==> src/rtl/mxv_result_serializer.sv <==
// Serializes packed matrix-by-vector result words into one element per handshake.
// Define MXV_RESULT_OVERFLOW_STICKY_EN to hold overflow until start/reset instead of pulsing.
module mxv_result_serializer #(
  parameter int element_width = 32,
  parameter int no_of_units   = 8,
  parameter int fifo_depth    = 4
) (
  input  logic                                 clk,
  input  logic                                 reset,
  input  logic                                 start,
  input  logic [31:0]                          total_rows,
  input  logic                                 read_now,
  input  logic [no_of_units*element_width-1:0] mxv_result,
  output logic                                 out_valid,
  input  logic                                 out_ready,
  output logic [element_width-1:0]             out_data,
  output logic [31:0]                          out_index,
  output logic                                 busy,
  output logic                                 done,
  output logic                                 overflow,
  output logic [$clog2(fifo_depth):0]          fifo_level
);

  localparam int AW = (fifo_depth > 1) ? $clog2(fifo_depth) : 1;
  localparam int LW = $clog2(fifo_depth) + 1;
  localparam int EW = (no_of_units > 1) ? $clog2(no_of_units) : 1;
  localparam int WW = no_of_units * element_width;
  localparam logic [LW-1:0] FULL_LVL  = LW'(fifo_depth);
  localparam logic [AW-1:0] LAST_SLOT = AW'(fifo_depth - 1);
  localparam logic [EW-1:0] LAST_ELEM = EW'(no_of_units - 1);

  typedef enum logic [1:0] {IDLE, RUN, DONE} state_t;

  state_t        state, state_next;
  logic [WW-1:0] mem [fifo_depth];
  logic [AW-1:0] wr_ptr, rd_ptr;
  logic [LW-1:0] count;
  logic [EW-1:0] elem_ptr;
  logic [31:0]   total_q;
  logic [WW-1:0] head;
  logic          full, handshake, last_elem, last_row, pop, push, drop;

  assign full      = (count == FULL_LVL);
  assign out_valid = (state == RUN) && (count != '0);
  assign handshake = out_valid && out_ready;
  assign last_elem = (elem_ptr == LAST_ELEM);
  assign last_row  = handshake && (out_index == total_q - 32'd1);
  assign pop       = handshake && last_elem;
  // A full FIFO still accepts a word when the head word leaves on the same edge.
  assign push      = (state == RUN) && !start && read_now && (!full || pop);
  assign drop      = (state == RUN) && !start && read_now && full && !pop;
  assign busy      = (state == RUN);
  assign done      = (state == DONE);
  assign fifo_level = count;
  assign head      = mem[rd_ptr];

  // Element 0 sits in the most significant slice of the word.
  always_comb begin
    out_data = '0;
    for (int unsigned j = 0; j < no_of_units; j++) begin
      if (out_valid && elem_ptr == EW'(j))
        out_data = head[(no_of_units-1-j)*element_width +: element_width];
    end
  end

  always_ff @(posedge clk or negedge reset) begin
    if (!reset) state <= IDLE;
    else        state <= state_next;
  end

  always_comb begin
    state_next = state;
    if (start)
      state_next = (total_rows == '0) ? DONE : RUN;
    else if (state == RUN && last_row)
      state_next = DONE;
  end

  always_ff @(posedge clk) begin
    if (push) mem[wr_ptr] <= mxv_result;
  end

  always_ff @(posedge clk or negedge reset) begin
    if (!reset) begin
      wr_ptr    <= '0;
      rd_ptr    <= '0;
      count     <= '0;
      elem_ptr  <= '0;
      out_index <= '0;
      total_q   <= '0;
      overflow  <= 1'b0;
    end else if (start) begin
      wr_ptr    <= '0;
      rd_ptr    <= '0;
      count     <= '0;
      elem_ptr  <= '0;
      out_index <= '0;
      total_q   <= total_rows;
      overflow  <= 1'b0;
    end else begin
`ifdef MXV_RESULT_OVERFLOW_STICKY_EN
      if (drop) overflow <= 1'b1;
`else
      overflow <= drop;
`endif
      if (handshake) out_index <= out_index + 32'd1;
      if (last_row) begin
        wr_ptr   <= '0;
        rd_ptr   <= '0;
        count    <= '0;
        elem_ptr <= '0;
      end else begin
        if (push) wr_ptr <= (wr_ptr == LAST_SLOT) ? '0 : wr_ptr + 1'b1;
        if (pop)  rd_ptr <= (rd_ptr == LAST_SLOT) ? '0 : rd_ptr + 1'b1;
        if (handshake) elem_ptr <= last_elem ? '0 : elem_ptr + 1'b1;
        count <= count + LW'(push) - LW'(pop);
      end
    end
  end

endmodule

==> config.mk <==
export PLATFORM = ihp-sg13g2
export DESIGN_NAME = mxv_result_serializer
export DESIGN_NICKNAME = d
export VERILOG_FILES = /design/src/rtl/mxv_result_serializer.sv
export SDC_FILE = /design/constraint.sdc
export NUM_CORES = 1
export LEC_CHECK = 0
export BUFFER_PORTS_ARGS = -buffer_cell sg13g2_buf_4
export CAP_MARGIN = 20
export CORE_UTILIZATION = 55
export CTS_BUF_LIST = sg13g2_buf_4 sg13g2_buf_8
export DETAILED_ROUTE_END_ITERATION = 10
export PLACE_DENSITY = 0.77
export REMOVE_ABC_BUFFERS = 1
export SLEW_MARGIN = 20
export SYNTH_ARGS = -nofsm -noshare
export SYNTH_HDL_FRONTEND = slang
export SYNTH_SLANG_ARGS = --single-unit
==> constraint.sdc <==
create_clock -name clk -period 5.9 [get_ports clk]
set_clock_uncertainty 0.05 [all_clocks]
set_input_delay 0.59 -clock clk [delete_from_list [all_inputs] [get_ports clk]]
set_output_delay 0.59 -clock clk [all_outputs]
set_load 0.005 [all_outputs]
==> results of run 1 <==
cell usage in the layout (no fill, tap or decap), drive strengths merged, types with 5 or more instances in the layout:
master / netlist / final
a21oi: 8 / 8
a22oi: 132 / 132
and2: 11 / 11
and3: 7 / 7
and4: 8 / 8
buf: 307 / 879
dfrbpq: 1101 / 1101
inv: 27 / 27
mux2: 1057 / 1057
mux4: 256 / 256
nand2: 28 / 28
nand2b: 11 / 11
nand3: 22 / 22
nand3b: 8 / 8
nand4: 53 / 53
nor2: 56 / 56
nor2b: 8 / 8
nor3: 33 / 33
nor4: 24 / 24
o21ai: 19 / 19
or2: 5 / 5
or3: 6 / 6
or4: 7 / 7
tiehi: 1 / 1024
xnor2: 33 / 33
xor2: 30 / 30
logic make-up after synthesis:
logic type             share of synthesized area (%)
XOR/XNOR                                       0.997
buffers and inverters                           3.72
other                                        0.00791
multiplexers                                    31.5
AND/OR/NAND/NOR                                 3.06
AO/OA/AOI/OAI                                   1.89
flip-flops                                      58.8
stage by stage:
| step | setup slack, ns | setup TNS, ns |
|---|---|---|
| final | 1.92 | 0 |
| after global placement | 2.46 | 0 |
| after detailed placement | 2.42 | 0 |
| after floorplan | -9.66 | -7810.96 |
| after CTS | 1.86 | 0 |
| after global routing | 1.59 | 0 |
per-layer routing:
| metal | GRT usage, % | up-vias | routed length, um |
|---|---|---|---|
| Metal1 | - | 15500 | - |
| Metal2 | 25.2 | 13600 | 86600 |
| Metal3 | 18.6 | 264 | 78200 |
| Metal4 | 0.0570 | 2 | 1980 |
| Metal5 | 0 | - | 26 |
worst max-delay path by stage:
stage                         from            to
after floorplan           state[1]     mem[0][0]
after global placement    state[1]  out_data[19]
after detailed placement  state[1]  out_data[19]
after CTS                 state[1]  out_data[30]
after global routing      state[1]  out_data[19]
final                     state[1]  out_data[31]
state kept, by name, summed over array words and instances, names as in the netlist, 2 cells and up:
name,count
elem_ptr,3
fifo_level,3
mem,1024
out_index,32
rd_ptr,2
state,2
total_q,32
wr_ptr,2
power by group through the flow:
stage | clock (mW) | combinational [mW] | sequential, mW
5_1_grt | 4.67 | 1.58 | 12.0
3_5_place_dp | 0 | 1.44 | 12.0
4_1_cts | 4.39 | 1.45 | 11.9
2_1_floorplan | 0 | 1.42 | 11.8
6_report | 4.35 | 1.46 | 11.9
3_3_place_gp | 0 | 1.41 | 12.0
worst min-delay path, delay by kind of cell:
family	cells	cell delay (ns)
buffers and inverters	1	0.06
AND/OR/NAND/NOR	1	0.03
AO/OA/AOI/OAI	1	0.04
area by class of cell:
class | count | area, um^2
inverters | 27 | 147
clock buffers | 198 | 4670
tie cells | 1024 | 7430
repair buffers | 681 | 7600
multi-input cells | 1826 | 34400
flip-flops and latches | 1101 | 53900
fillers | 7261 | 56800
==> key figures, run 1 <==
STA
  – RSZ-0062 raised after global routing: no
  – Worst hold slack: roughly 0.25 ns
  – Relative slew slack: 48.0%
  – Final hold viol count: 0
  – Fin crit period: 3.98 ns
  – Slew @ Worst Pin: 1.30 ns
  – Ratio of final minimum period to clock period: about two thirds
  – Max-fanout violation count: 1
  – Peak Freq: roughly 250 MHz
  – Final setup fails: 0
  – Max Slew Vio Count: 0

GRT
  – Vias in the first global route: 32.5k
  – GR Overflow Total: 0
  – First-pass GRT wire length: roughly 250,000 um
  – Largest net degree at the start of global routing: 17
  – Initial antenna violation count: 0
  – GRT Total Usage: around 11%

Worst setup path
  – Startpoint types: flip-flop
  – Reg2Reg Setup Slack: 2.49 ns
  – Crit-path max cell delay: 0.96 ns
  – Number of cells on the critical path: 9
  – CP bufs+invs: 3
  – Crit-path slowest cell: nor3_1
  – Worst Path Class, Setup: flip-flop to output pin
  – Worst path top cell family by delay: simple AND/OR/NAND/NOR gates
  – Cell count of the worst reg-to-reg path: 12
  – Crit path cell chain: nand2b_1, nor2_1, nand2_1, nor3_1, buf_1, buf_1, a22oi_1, nand4_1, buf_4
  – Crit path max fanout: 8
  – Worst reg2reg startpoint: state[1]
  – Endpoint type of the worst setup path: output pin
  – WP data required: 5.26 ns
  – Worst flop-to-flop path endpoint: mem[2][127]
  – Cell mode on critical path: buf_1
  – Crit path arrival time: between 3 and 4 ns

Power
  – Gate power share: 8.2%
  – Worst VDD drop: a little under 5 mV
  – Final Power: 17.7 mW
  – Register share of total power: 67.2%
  – Internal power: 15.0 mW
  – Switching Share: 15.3%
  – Leakage: 4300 nW
  – Net Switching: 2.72 mW
  – Pwr Density: 164 nW/um^2
  – Clock power frac: 24.6%

Place
  – Gpl congestion: 0.495
  – Placement Cell Area: slightly above 100,000 um^2
  – IO buf count: 363
  – Placed cell count: ~4.7k
  – DP HPWL: 127,000 um

Logic synthesis
  – Synth unique cells: 34
  – Number of synthesis warnings: 1
  – Sequential area share after synthesis: 58.8%
  – Most common cell in the netlist: dfrbpq_1
  – Syn Std Cell Area: slightly above 90,000 um^2
  – Top post-synthesis cells by count: 1,101 x dfrbpq_1, 1,057 x mux2_1, 256 x mux4_1
  – Top cells by area, synth: dfrbpq_1 59%, mux2_1 21%, mux4_1 11%
  – Post-synth top area share: 58.8%
  – Gate Count Post-Synth: 3,262
  – Post-synth top flop: dfrbpq_1
  – Yosys top cell by area: dfrbpq_1
  – Mean Syn Cell Area: 28.1 um^2
  – Seq cells post-synth: 1,101

Finish
  – Non-filler cells in the finished layout: 4,857
  – Share of cells above drive strength 1: between 10% and 20%
  – Ant diodes: 0
  – Fin area: 108,000 um^2
  – Final nets: roughly 5.1k
  – Core Util, Final: 65.6%
  – Area growth syn-to-layout: 17.9%

Drt
  – Pre-antenna DRT Iters: 5
  – Vias per cell: roughly 6.1
  – DRT antenna net count: 0
  – Vias: 29.4k
  – Drt total wl: 167,000 um
  – Starting DRT DRC Count: 1,294
  – DR WL/cell: ~34 um
  – # DRC: 0

Clock network
  – CTS clk-pin slew, worst paths: 0.03 ns
  – Post CTS Setup Buffer Count: 0
  – Htree depth: 5
  – PostCTS Resize Cnt: 0
  – CTS root buf: buf_8
  – # hold bufs at CTS: 0
  – Bufs on Longest Clock Path: 4
  – Clk Latency, worst-skew pair: 0.46 ns
  – CTS tree: done
  – CTS Buf Count: 187
  – CTS sink cnt: 1,101

Floorplan
  – Rows: 107
  – Die Span X: 443 um
  – IO Pins: 364
  – Tap Cells: 0
  – Starting Density: approximately 56%
  – Core ar.: 165,000 um^2
  – Die Footprint: 197,000 um^2
  – Die H: 443 um

Hold path
  – Worst hold endpoint: total_q[11]
  – Cells on Worst Hold Path: 3
  – HP Class: input port to flip-flop
  – Hold path start: total_rows[11]

Job
  – MaxCap Viol Count: 0

Run status
  – Outcome: finished, violations left
  – Failing checks: fanout limit
(Power assumes the default switching activity.)
==> run 2: changes to the inputs <==
--- a/config.mk
+++ b/config.mk
@@ -5,12 +5,13 @@
 export SDC_FILE = /design/constraint.sdc
 export NUM_CORES = 1
 export LEC_CHECK = 0
+export ABC_AREA = 1
 export BUFFER_PORTS_ARGS = -buffer_cell sg13g2_buf_4
 export CAP_MARGIN = 20
 export CORE_UTILIZATION = 55
 export CTS_BUF_LIST = sg13g2_buf_4 sg13g2_buf_8
 export DETAILED_ROUTE_END_ITERATION = 10
-export PLACE_DENSITY = 0.77
+export PLACE_DENSITY = 0.79
 export REMOVE_ABC_BUFFERS = 1
 export SLEW_MARGIN = 20
 export SYNTH_ARGS = -nofsm -noshare
==> constraint.sdc (replaced) <==
create_clock -name clk -period 3.2 [get_ports clk]
set_clock_uncertainty 0.05 [all_clocks]
set_input_delay 0.32 -clock clk [delete_from_list [all_inputs] [get_ports clk]]
set_output_delay 0.32 -clock clk [all_outputs]
set_load 0.005 [all_outputs]
==> run 2 against run 1 <==
Against the previous run: the run still ends with fanout limit unresolved; register-to-register slack got worse by 2.4 ns; die area rose by 4.3%; final cell count rose by 72%; routed wire length rose by 26%; critical path depth rose by 12; worst hold slack got worse by 0.18 ns; first-iteration DRC count rose by 150%; count of clock-buffer cells in the layout fell by 1; highest routed layer unchanged; non-clock buffer count rose by 671; combinational power rose by 86%; total power rose by 82%.
==> key figures, run 2 <==
Floorplan
  – IO Pins: 364 (unchanged)
  – Rows: 110 (+2.8%)
  – Die Footprint: 205,000 um^2 (+4.3%)
  – Die H: 453 um (+2.1%)
  – Starting Density: 55.3% (-0.27 points)
  – Tap Cells: 0 (unchanged)
  – Die Span X: 453 um (+2.1%)
  – Core ar.: 174,000 um^2 (+5.2%)

Drt
  – DRT antenna net count: 0 (unchanged)
  – Vias: 47.7k (+62%)
  – Vias per cell: 5.71 (-5.7%)
  – Metal2 WL: 110,000 um (+27%)
  – Starting DRT DRC Count: 3,175 (+150%)
  – Pre-antenna DRT Iters: 5 (unchanged)
  – Uppermost layer routed: Metal5
  – Metal4 Routed Length: 10,400 um (+420%)
  – DR WL/cell: 25.1 um (-27%)
  – # DRC: 0 (unchanged)
  – Drt total wl: 210,000 um (+26%)
  – Metal3 WL post-DR: 89,300 um (+14%)

Logic synthesis
  – Gate Count Post-Synth: 6,266 (+92%)
  – Sequential area share after synthesis: 56.1% (-2.6 points)
  – Post-synth top flop: dfrbpq_1
  – Simple-gate share of the synthesized area: 17.2% (+14 points)
  – Largest family of logic cells by synthesized area: compound AO/OA/AOI/OAI gates
  – Syn Std Cell Area: 96,100 um^2 (+4.7%)
  – Yosys top cell by area: dfrbpq_1
  – Number of synthesis warnings: 1 (unchanged)
  – Synth unique cells: 29 (-15%)
  – Post-synth top area share: 56.1% (-2.6 points)
  – XOR/XNOR Fraction of Synth Area: 0.438% (-0.56 points)
  – Top post-synthesis cells by count: 1,448 x o21ai_1, 1,188 x nand2_1, 1,101 x dfrbpq_1
  – Compound-Gate Fraction of Synth Area: 18.8% (+17 points)
  – Seq cells post-synth: 1,101 (unchanged)
  – Mean Syn Cell Area: 15.3 um^2 (-45%)
  – Most common cell in the netlist: o21ai_1
  – Multiplexer area fraction after synthesis: 0.0567% (-31 points)
  – Top cells by area, synth: dfrbpq_1 56%, o21ai_1 14%, nand2_1 9.0%

Place
  – IO buf count: 363 (unchanged)
  – DP HPWL: 159,000 um (+25%)
  – Placed cell count: 7,923 (+70%)
  – Gpl congestion: 0.505 (+2.1%)
  – Post-Place Worst Slack: 0.0394 ns (-2.39 ns)

Power
  – Pwr Density: 270 nW/um^2 (+65%)
  – Leakage: 4110 nW (-4.3%)
  – Final Power: 32.3 mW (+82%)
  – Worst VDD drop: 9.39 mV (+92%)

STA
  – Relative slew slack: 73.7% (+26 points)
  – Max Slew Vio Count: 0 (unchanged)
  – Final hold viol count: 0 (unchanged)
  – Peak Freq: between 300 and 400 MHz
  – Fin crit period: 3.15 ns
  – Ratio of final minimum period to clock period: a little over nine tenths
  – Final setup fails: 0 (unchanged)
  – Max-fanout violation count: 1 (unchanged)
  – Slew @ Worst Pin: 0.659 ns (-0.645 ns)
  – RSZ-0062 raised after global routing: yes
  – Final WS setup: 0.0453 ns (-1.88 ns)
  – TNS Setup: 0 ns (unchanged)

Run status
  – Outcome: finished, violations left
  – Failing checks: fanout limit

Clock network
  – CTS tree: done
  – CTS clk-pin slew, worst paths: 0.03 ns (about the same)
  – CTS root buf: buf_8
  – CTS Buf Count: 187 (unchanged)
  – Clk Latency, worst-skew pair: 0.46 ns (about the same)
  – Bufs on Longest Clock Path: 4 (unchanged)
  – CTS sink cnt: 1,101 (unchanged)
  – Htree depth: 5 (unchanged)

Finish
  – Biggest regs: mem x1024, out_index x32, total_q x32
  – Top reg by flops: mem
  – Share of cells above drive strength 1: 8.40% (-3.5 points)
  – Ant diodes: 0 (unchanged)
  – Final nets: 8,639 (+68%)
  – Area growth syn-to-layout: 24.4%
  – Leading cell type in the layout, fill and taps excluded: o21ai_1
  – Non-filler cells in the finished layout: 8,357 (+72%)
  – Most frequent cells in the layout: 1,448 x o21ai_1, 1,187 x nand2_1, 1,098 x dfrbpq_1, 1,024 x tiehi, 683 x buf_1
  – Core Util, Final: 68.8% (+3.3 points)
  – Max reg flops: 1,024 (unchanged)

Worst setup path
  – Cell mode on critical path: nand4_1
  – Crit path max fanout: 5 (-3)
  – WP data required: 3.48 ns (-1.78 ns)
  – Startpoint types: flip-flop
  – Crit-path slowest cell: nand4_1
  – Endpoint type of the worst setup path: flip-flop
  – Crit path cell chain: nor2_2, nand4_1, nor3_2, nand4_1, nor3_2, nand4_1, buf_2, nor3_2, nand4_1, nor3_2, nand4_1, nor3_2, nand4_1, buf_2, a21oi_2, nand2_1, nand2_1, nand3_1, buf_2, nand3_1, nand2_1
  – Crit path arrival time: 3.44 ns (+0.10 ns)
  – Worst Path Class, Setup: flip-flop to flip-flop
  – Crit-path max cell delay: 0.27 ns (-0.69 ns)

Job
  – MaxCap Viol Count: 0 (unchanged)

GRT
  – First-pass GRT wire length: 318,000 um (+27%)
  – GR Overflow Total: 0 (unchanged)
  – Initial antenna violation count: 0 (unchanged)
  – Vias in the first global route: 46.6k (+43%)
  – GRT Total Usage: 12.8% (+2.0 points)
  – Largest net degree at the start of global routing: 17 (unchanged)

Hold path
  – HP Class: input port to flip-flop
## run 2: cell type report
class | count | area [um^2]
fillers | 8188 | 54100
inverters | 635 | 3460
clock buffers | 197 | 4650
multi-input cells | 4045 | 35100
tie cells | 1024 | 7430
clock inverters | 3 | 16.3
repair buffers | 1352 | 14900
flip-flops and latches | 1101 | 53900
## run 2: through the flow
step / hold slack, ns / instance area, um^2
after CTS: 0.0000555 / 118000
after floorplan: 0.216 / 99900
after global routing: -0.00356 / 120000
final: 0.0687 / 120000
after global placement: 0.224 / 111000
after detailed placement: 0.228 / 111000
## run 2: logic make-up (layout without fill, tap and decap cells)
family	Yosys count	after routing
compound gates	1967	1967
xor+xnor	29	29
buf+inv	1119	2187
flops	1101	1101
mux	3	3
other cells	1	1024
simple gates	2046	2046
## run 2: layer usage
layer,up-vias,track usage [%]
Metal1,24600,-
Metal2,21700,31.9
Metal3,1463,20.0
Metal4,12,0.396
Metal5,-,0
## run 2: final timing paths
check	start	end	slack, ns	cells past startpoint
min	mxv_result[111]	mem[0][111]	0.07	3
max	total_q[1]	elem_ptr[1]	0.05	21
max in group asynchronous	reset	total_q[1]	1.91	5
min reg2reg	mem[0][222]	mem[0][222]	0.23	2
max reg2reg	total_q[1]	elem_ptr[1]	0.05	21
min in group asynchronous	reset	total_q[11]	0.42	2
## run 2: repair_timing
action	CTS	global route
gates resized for setup	1	20
setup buffers	0	29
endpoints found under the setup margin	4	26
endpoints found under the hold margin	383	95
hold buffers	157	48
pin swaps	0	18
## run 2: power breakdown
group          internal [mW]  switching (mW)
combinational           1.35            1.37
clock                   4.54            3.55
sequential              20.9           0.550
## run 2: critical path: cells and delay by family, from the launching register on
kind                   cells  cell delay (ns)
AND/OR/NAND/NOR           17             2.36
buffers and inverters      3             0.37
flip-flops                 1             0.20
AO/OA/AOI/OAI              1             0.06
==> run 3: changes to the inputs <==
--- a/config.mk
+++ b/config.mk
@@ -6,12 +6,15 @@
 export NUM_CORES = 1
 export LEC_CHECK = 0
 export ABC_AREA = 1
-export BUFFER_PORTS_ARGS = -buffer_cell sg13g2_buf_4
+export BUFFER_PORTS_ARGS = -buffer_cell sg13g2_buf_2
 export CAP_MARGIN = 20
-export CORE_UTILIZATION = 55
+export CELL_PAD_IN_SITES_DETAIL_PLACEMENT = 1
+export CELL_PAD_IN_SITES_GLOBAL_PLACEMENT = 1
+export CORE_UTILIZATION = 44
 export CTS_BUF_LIST = sg13g2_buf_4 sg13g2_buf_8
+export CTS_CLUSTER_DIAMETER = 30
 export DETAILED_ROUTE_END_ITERATION = 10
-export PLACE_DENSITY = 0.79
+export PLACE_DENSITY_LB_ADDON = 0.1
 export REMOVE_ABC_BUFFERS = 1
 export SLEW_MARGIN = 20
 export SYNTH_ARGS = -nofsm -noshare
==> run 3 against run 2 <==
Against the previous run: the flow finishes with violations (fanout limit, setup timing); largest power group unchanged; total power grew 29%; global-route usage shrank 0.75 points; core utilization shrank 9.9 points; worst hold slack gained 0.010 ns; die area grew 23%; critical path depth grew 3; maximum frequency shrank 3.1%; setup slack lost 0.10 ns; sequential cell count is the same; sequential share of layout area shrank 2.9 points; highest routed layer unchanged.
==> key figures, run 3 (synthesized netlist as in run 2, its figures left out) <==
Worst setup path
  – Crit-path max cell delay: 0.20 ns (-0.07 ns)
  – Crit path arrival time: 3.58 ns (+0.14 ns)
  – Startpoint types: flip-flop
  – Crit-path slowest cell: nand4_1
  – Cell count of the worst reg-to-reg path: 24 (+14%)
  – Worst Path Class, Setup: flip-flop to flip-flop
  – CP bufs+invs: 4 (+1)
  – WP data required: 3.53 ns (+0.05 ns)
  – Worst path top cell family by delay: simple AND/OR/NAND/NOR gates
  – Crit path max fanout: 5 (unchanged)
  – Reg2Reg Setup Slack: -0.06 ns (-0.10 ns)
  – Worst flop-to-flop path endpoint: state[0]
  – Crit path cell chain: nor2_2, nand4_1, buf_2, nor3_2, nand4_1, nor3_2, nand4_1, nor3_2, buf_1, nand3_1, buf_2, nand2_1, nand2_1, nand2_1, nand3_1, nor3_2, nand3_1, nor3_2, nand3_1, nor3_2, nand3_1, buf_2, nand3_1, nand2_1
  – Worst reg2reg startpoint: total_q[1]
  – Endpoint type of the worst setup path: flip-flop

Place
  – Placement Cell Area: 109,000 um^2 (-1.6%)
  – IO buf count: 363 (unchanged)
  – DP HPWL: 176,000 um (+10%)
  – Gpl congestion: 0.496 (-1.8%)

Drt
  – Starting DRT DRC Count: 2,153 (-32%)
  – # DRC: 0 (unchanged)
  – DRT antenna net count: 0 (unchanged)
  – Vias: 48.8k (+2.3%)
  – Drt total wl: 242,000 um (+15%)
  – DR WL/cell: 27.0 um (+7.3%)
  – Pre-antenna DRT Iters: 5 (unchanged)
  – Vias per cell: 5.44 (-4.8%)

Clock network
  – Bufs on Longest Clock Path: 4 (unchanged)
  – CTS clk-pin slew, worst paths: 0.02 ns (about the same)
  – CTS root buf: buf_8
  – CTS Buf Count: 440 (+140%)
  – CTS sink cnt: 1,101 (unchanged)
  – CTS tree: done
  – Htree depth: 6 (+1)
  – Clk Latency, worst-skew pair: 0.50 ns (+0.04 ns)

Power
  – Gate power share: 6.5% (-1.9 points)
  – Pwr Density: 326 nW/um^2 (+21%)
  – Final Power: 41.6 mW (+29%)
  – Net Switching: 7.56 mW (+38%)
  – Worst VDD drop: 9.26 mV (-1.3%)
  – Clock power frac: 41.9% (+17 points)
  – Leakage: 5500 nW (+34%)
  – Register share of total power: 51.6% (-15 points)
  – Switching Share: 18.2% (+1.2 points)
  – Internal power: 34.1 mW (+27%)

STA
  – Final WS setup: -0.0553 ns (-0.101 ns)
  – RSZ-0062 raised after global routing: yes
  – Peak Freq: 307 MHz (-3.1%)
  – TNS Setup: -0.336 ns (-0.336 ns)
  – Max Slew Vio Count: 0 (unchanged)
  – Final hold viol count: 0 (unchanged)
  – Ratio of final minimum period to clock period: 102% (+3.1 points)
  – Fin crit period: 3.26 ns (+0.101 ns)
  – Max-fanout violation count: 1 (unchanged)
  – Worst hold slack: 0.0791 ns (+0.0104 ns)
  – Slew @ Worst Pin: 0.676 ns (+0.0161 ns)
  – Relative slew slack: 73.1% (-0.64 points)
  – Final setup fails: 12 (+12)

Floorplan
  – Die H: 502 um (+11%)
  – Rows: 123 (+12%)
  – Core ar.: 217,000 um^2 (+25%)
  – Starting Density: 44.3% (-11 points)
  – IO Pins: 364 (unchanged)
  – Tap Cells: 0 (unchanged)
  – Die Span X: 502 um (+11%)
  – Die Footprint: 252,000 um^2 (+23%)

Finish
  – Most frequent cells in the layout: 1,448 x o21ai_1, 1,184 x nand2_1, 1,096 x dfrbpq_1, 1,024 x tiehi, 740 x inv_1
  – Top reg by flops: mem
  – Biggest regs: mem x1024, out_index x32, total_q x32
  – Fin area: 128,000 um^2 (+6.9%)
  – Area growth syn-to-layout: 33.1%
  – Ant diodes: 0 (unchanged)
  – Fill cells: 14.6k (+78%)
  – Max reg flops: 1,024 (unchanged)
  – Share of cells above drive strength 1: 13.2% (+4.8 points)
  – Leading cell type in the layout, fill and taps excluded: o21ai_1
  – Final nets: 8,980 (+3.9%)

Hold path
  – Hold path start: mxv_result[53]
  – Cells on Worst Hold Path: 3 (unchanged)
  – Worst hold endpoint: mem[1][53]
  – HP Class: input port to flip-flop

GRT
  – GR Overflow Total: 0 (unchanged)
  – Initial antenna violation count: 1 (+1)
  – Largest net degree at the start of global routing: 17 (unchanged)
  – Vias in the first global route: 51.2k (+9.9%)
  – GRT Total Usage: 12.0% (-0.75 points)
  – First-pass GRT wire length: 364,000 um (+14%)

Run status
  – Outcome: finished, violations left
  – Failing checks: fanout limit, setup timing

Job
  – MaxCap Viol Count: 0 (unchanged)
-- run 3: worst min-delay path, cell delays in order --
cell	delay [ns]
buf_2	0.08
inv_1	0.09
o21ai_1	0.08
-- run 3: timing repair --
action                     CTS  global route
setup endpoints to repair   26            41
pin swaps                    3            33
setup buffers                0            33
resized for setup           13            40
cloned                       0             0
hold endpoints to repair   798            80
hold buffers               248            28
-- run 3: area by class of cell --
cell class              count  area, um^2  area share (%)
inverters                 635        3480            2.72
repair buffers           1440       14400            11.3
clock buffers             505       11900            9.32
tie cells                1024        7430            5.81
flip-flops and latches   1101       53900            42.2
multi-input cells        4045       35200            27.5
clock inverters           225        1450            1.13
-- run 3: worst max path at each step --
stage / end / slack, ns / from / cells after the start
detailed placement: state[0] / 0.15 / total_q[1] / 19
global route: state[0] / -0.32 / total_q[1] / 24
global placement: state[1] / 0.24 / total_q[1] / 21
finish: state[0] / -0.06 / total_q[1] / 24
floorplan: out_data[0] / -10.32 / rd_ptr[0] / 6
CTS: out_data[11] / -0.0004 / rd_ptr[0] / 13
-- run 3: through the flow --
step / setup WS (ns) / std cells / utilization (%)
floorplan: -10.32 / 6805 / -
global placement: 0.235 / 7936 / 50.5
detailed placement: 0.150 / 7936 / 50.5
CTS: -0.000376 / 8914 / 58.5
global route: -0.323 / 8975 / 58.9
finish: -0.0553 / 8975 / 58.9
-- run 3: power by group through the flow --
| stage | combinational (mW) | clock (mW) | sequential (mW) |
|---|---|---|---|
| after global placement | 2.32 | 0 | 21.6 |
| after detailed placement | 2.42 | 0 | 21.6 |
| final | 2.71 | 17.4 | 21.5 |
| after CTS | 2.64 | 17.4 | 21.5 |
| after floorplan | 2.13 | 0 | 21.5 |
| after global routing | 3.07 | 18.2 | 21.6 |
-- run 3: routing by layer --
| layer | track usage, % | up-vias | wire length (um) |
|---|---|---|---|
| Metal2 | 29.8 | 22600 | 134000 |
| Metal5 | 0 | - | 45 |
| Metal4 | 0.268 | 4 | 5470 |
| Metal3 | 19.0 | 649 | 102000 |
| Metal1 | - | 25600 | - |
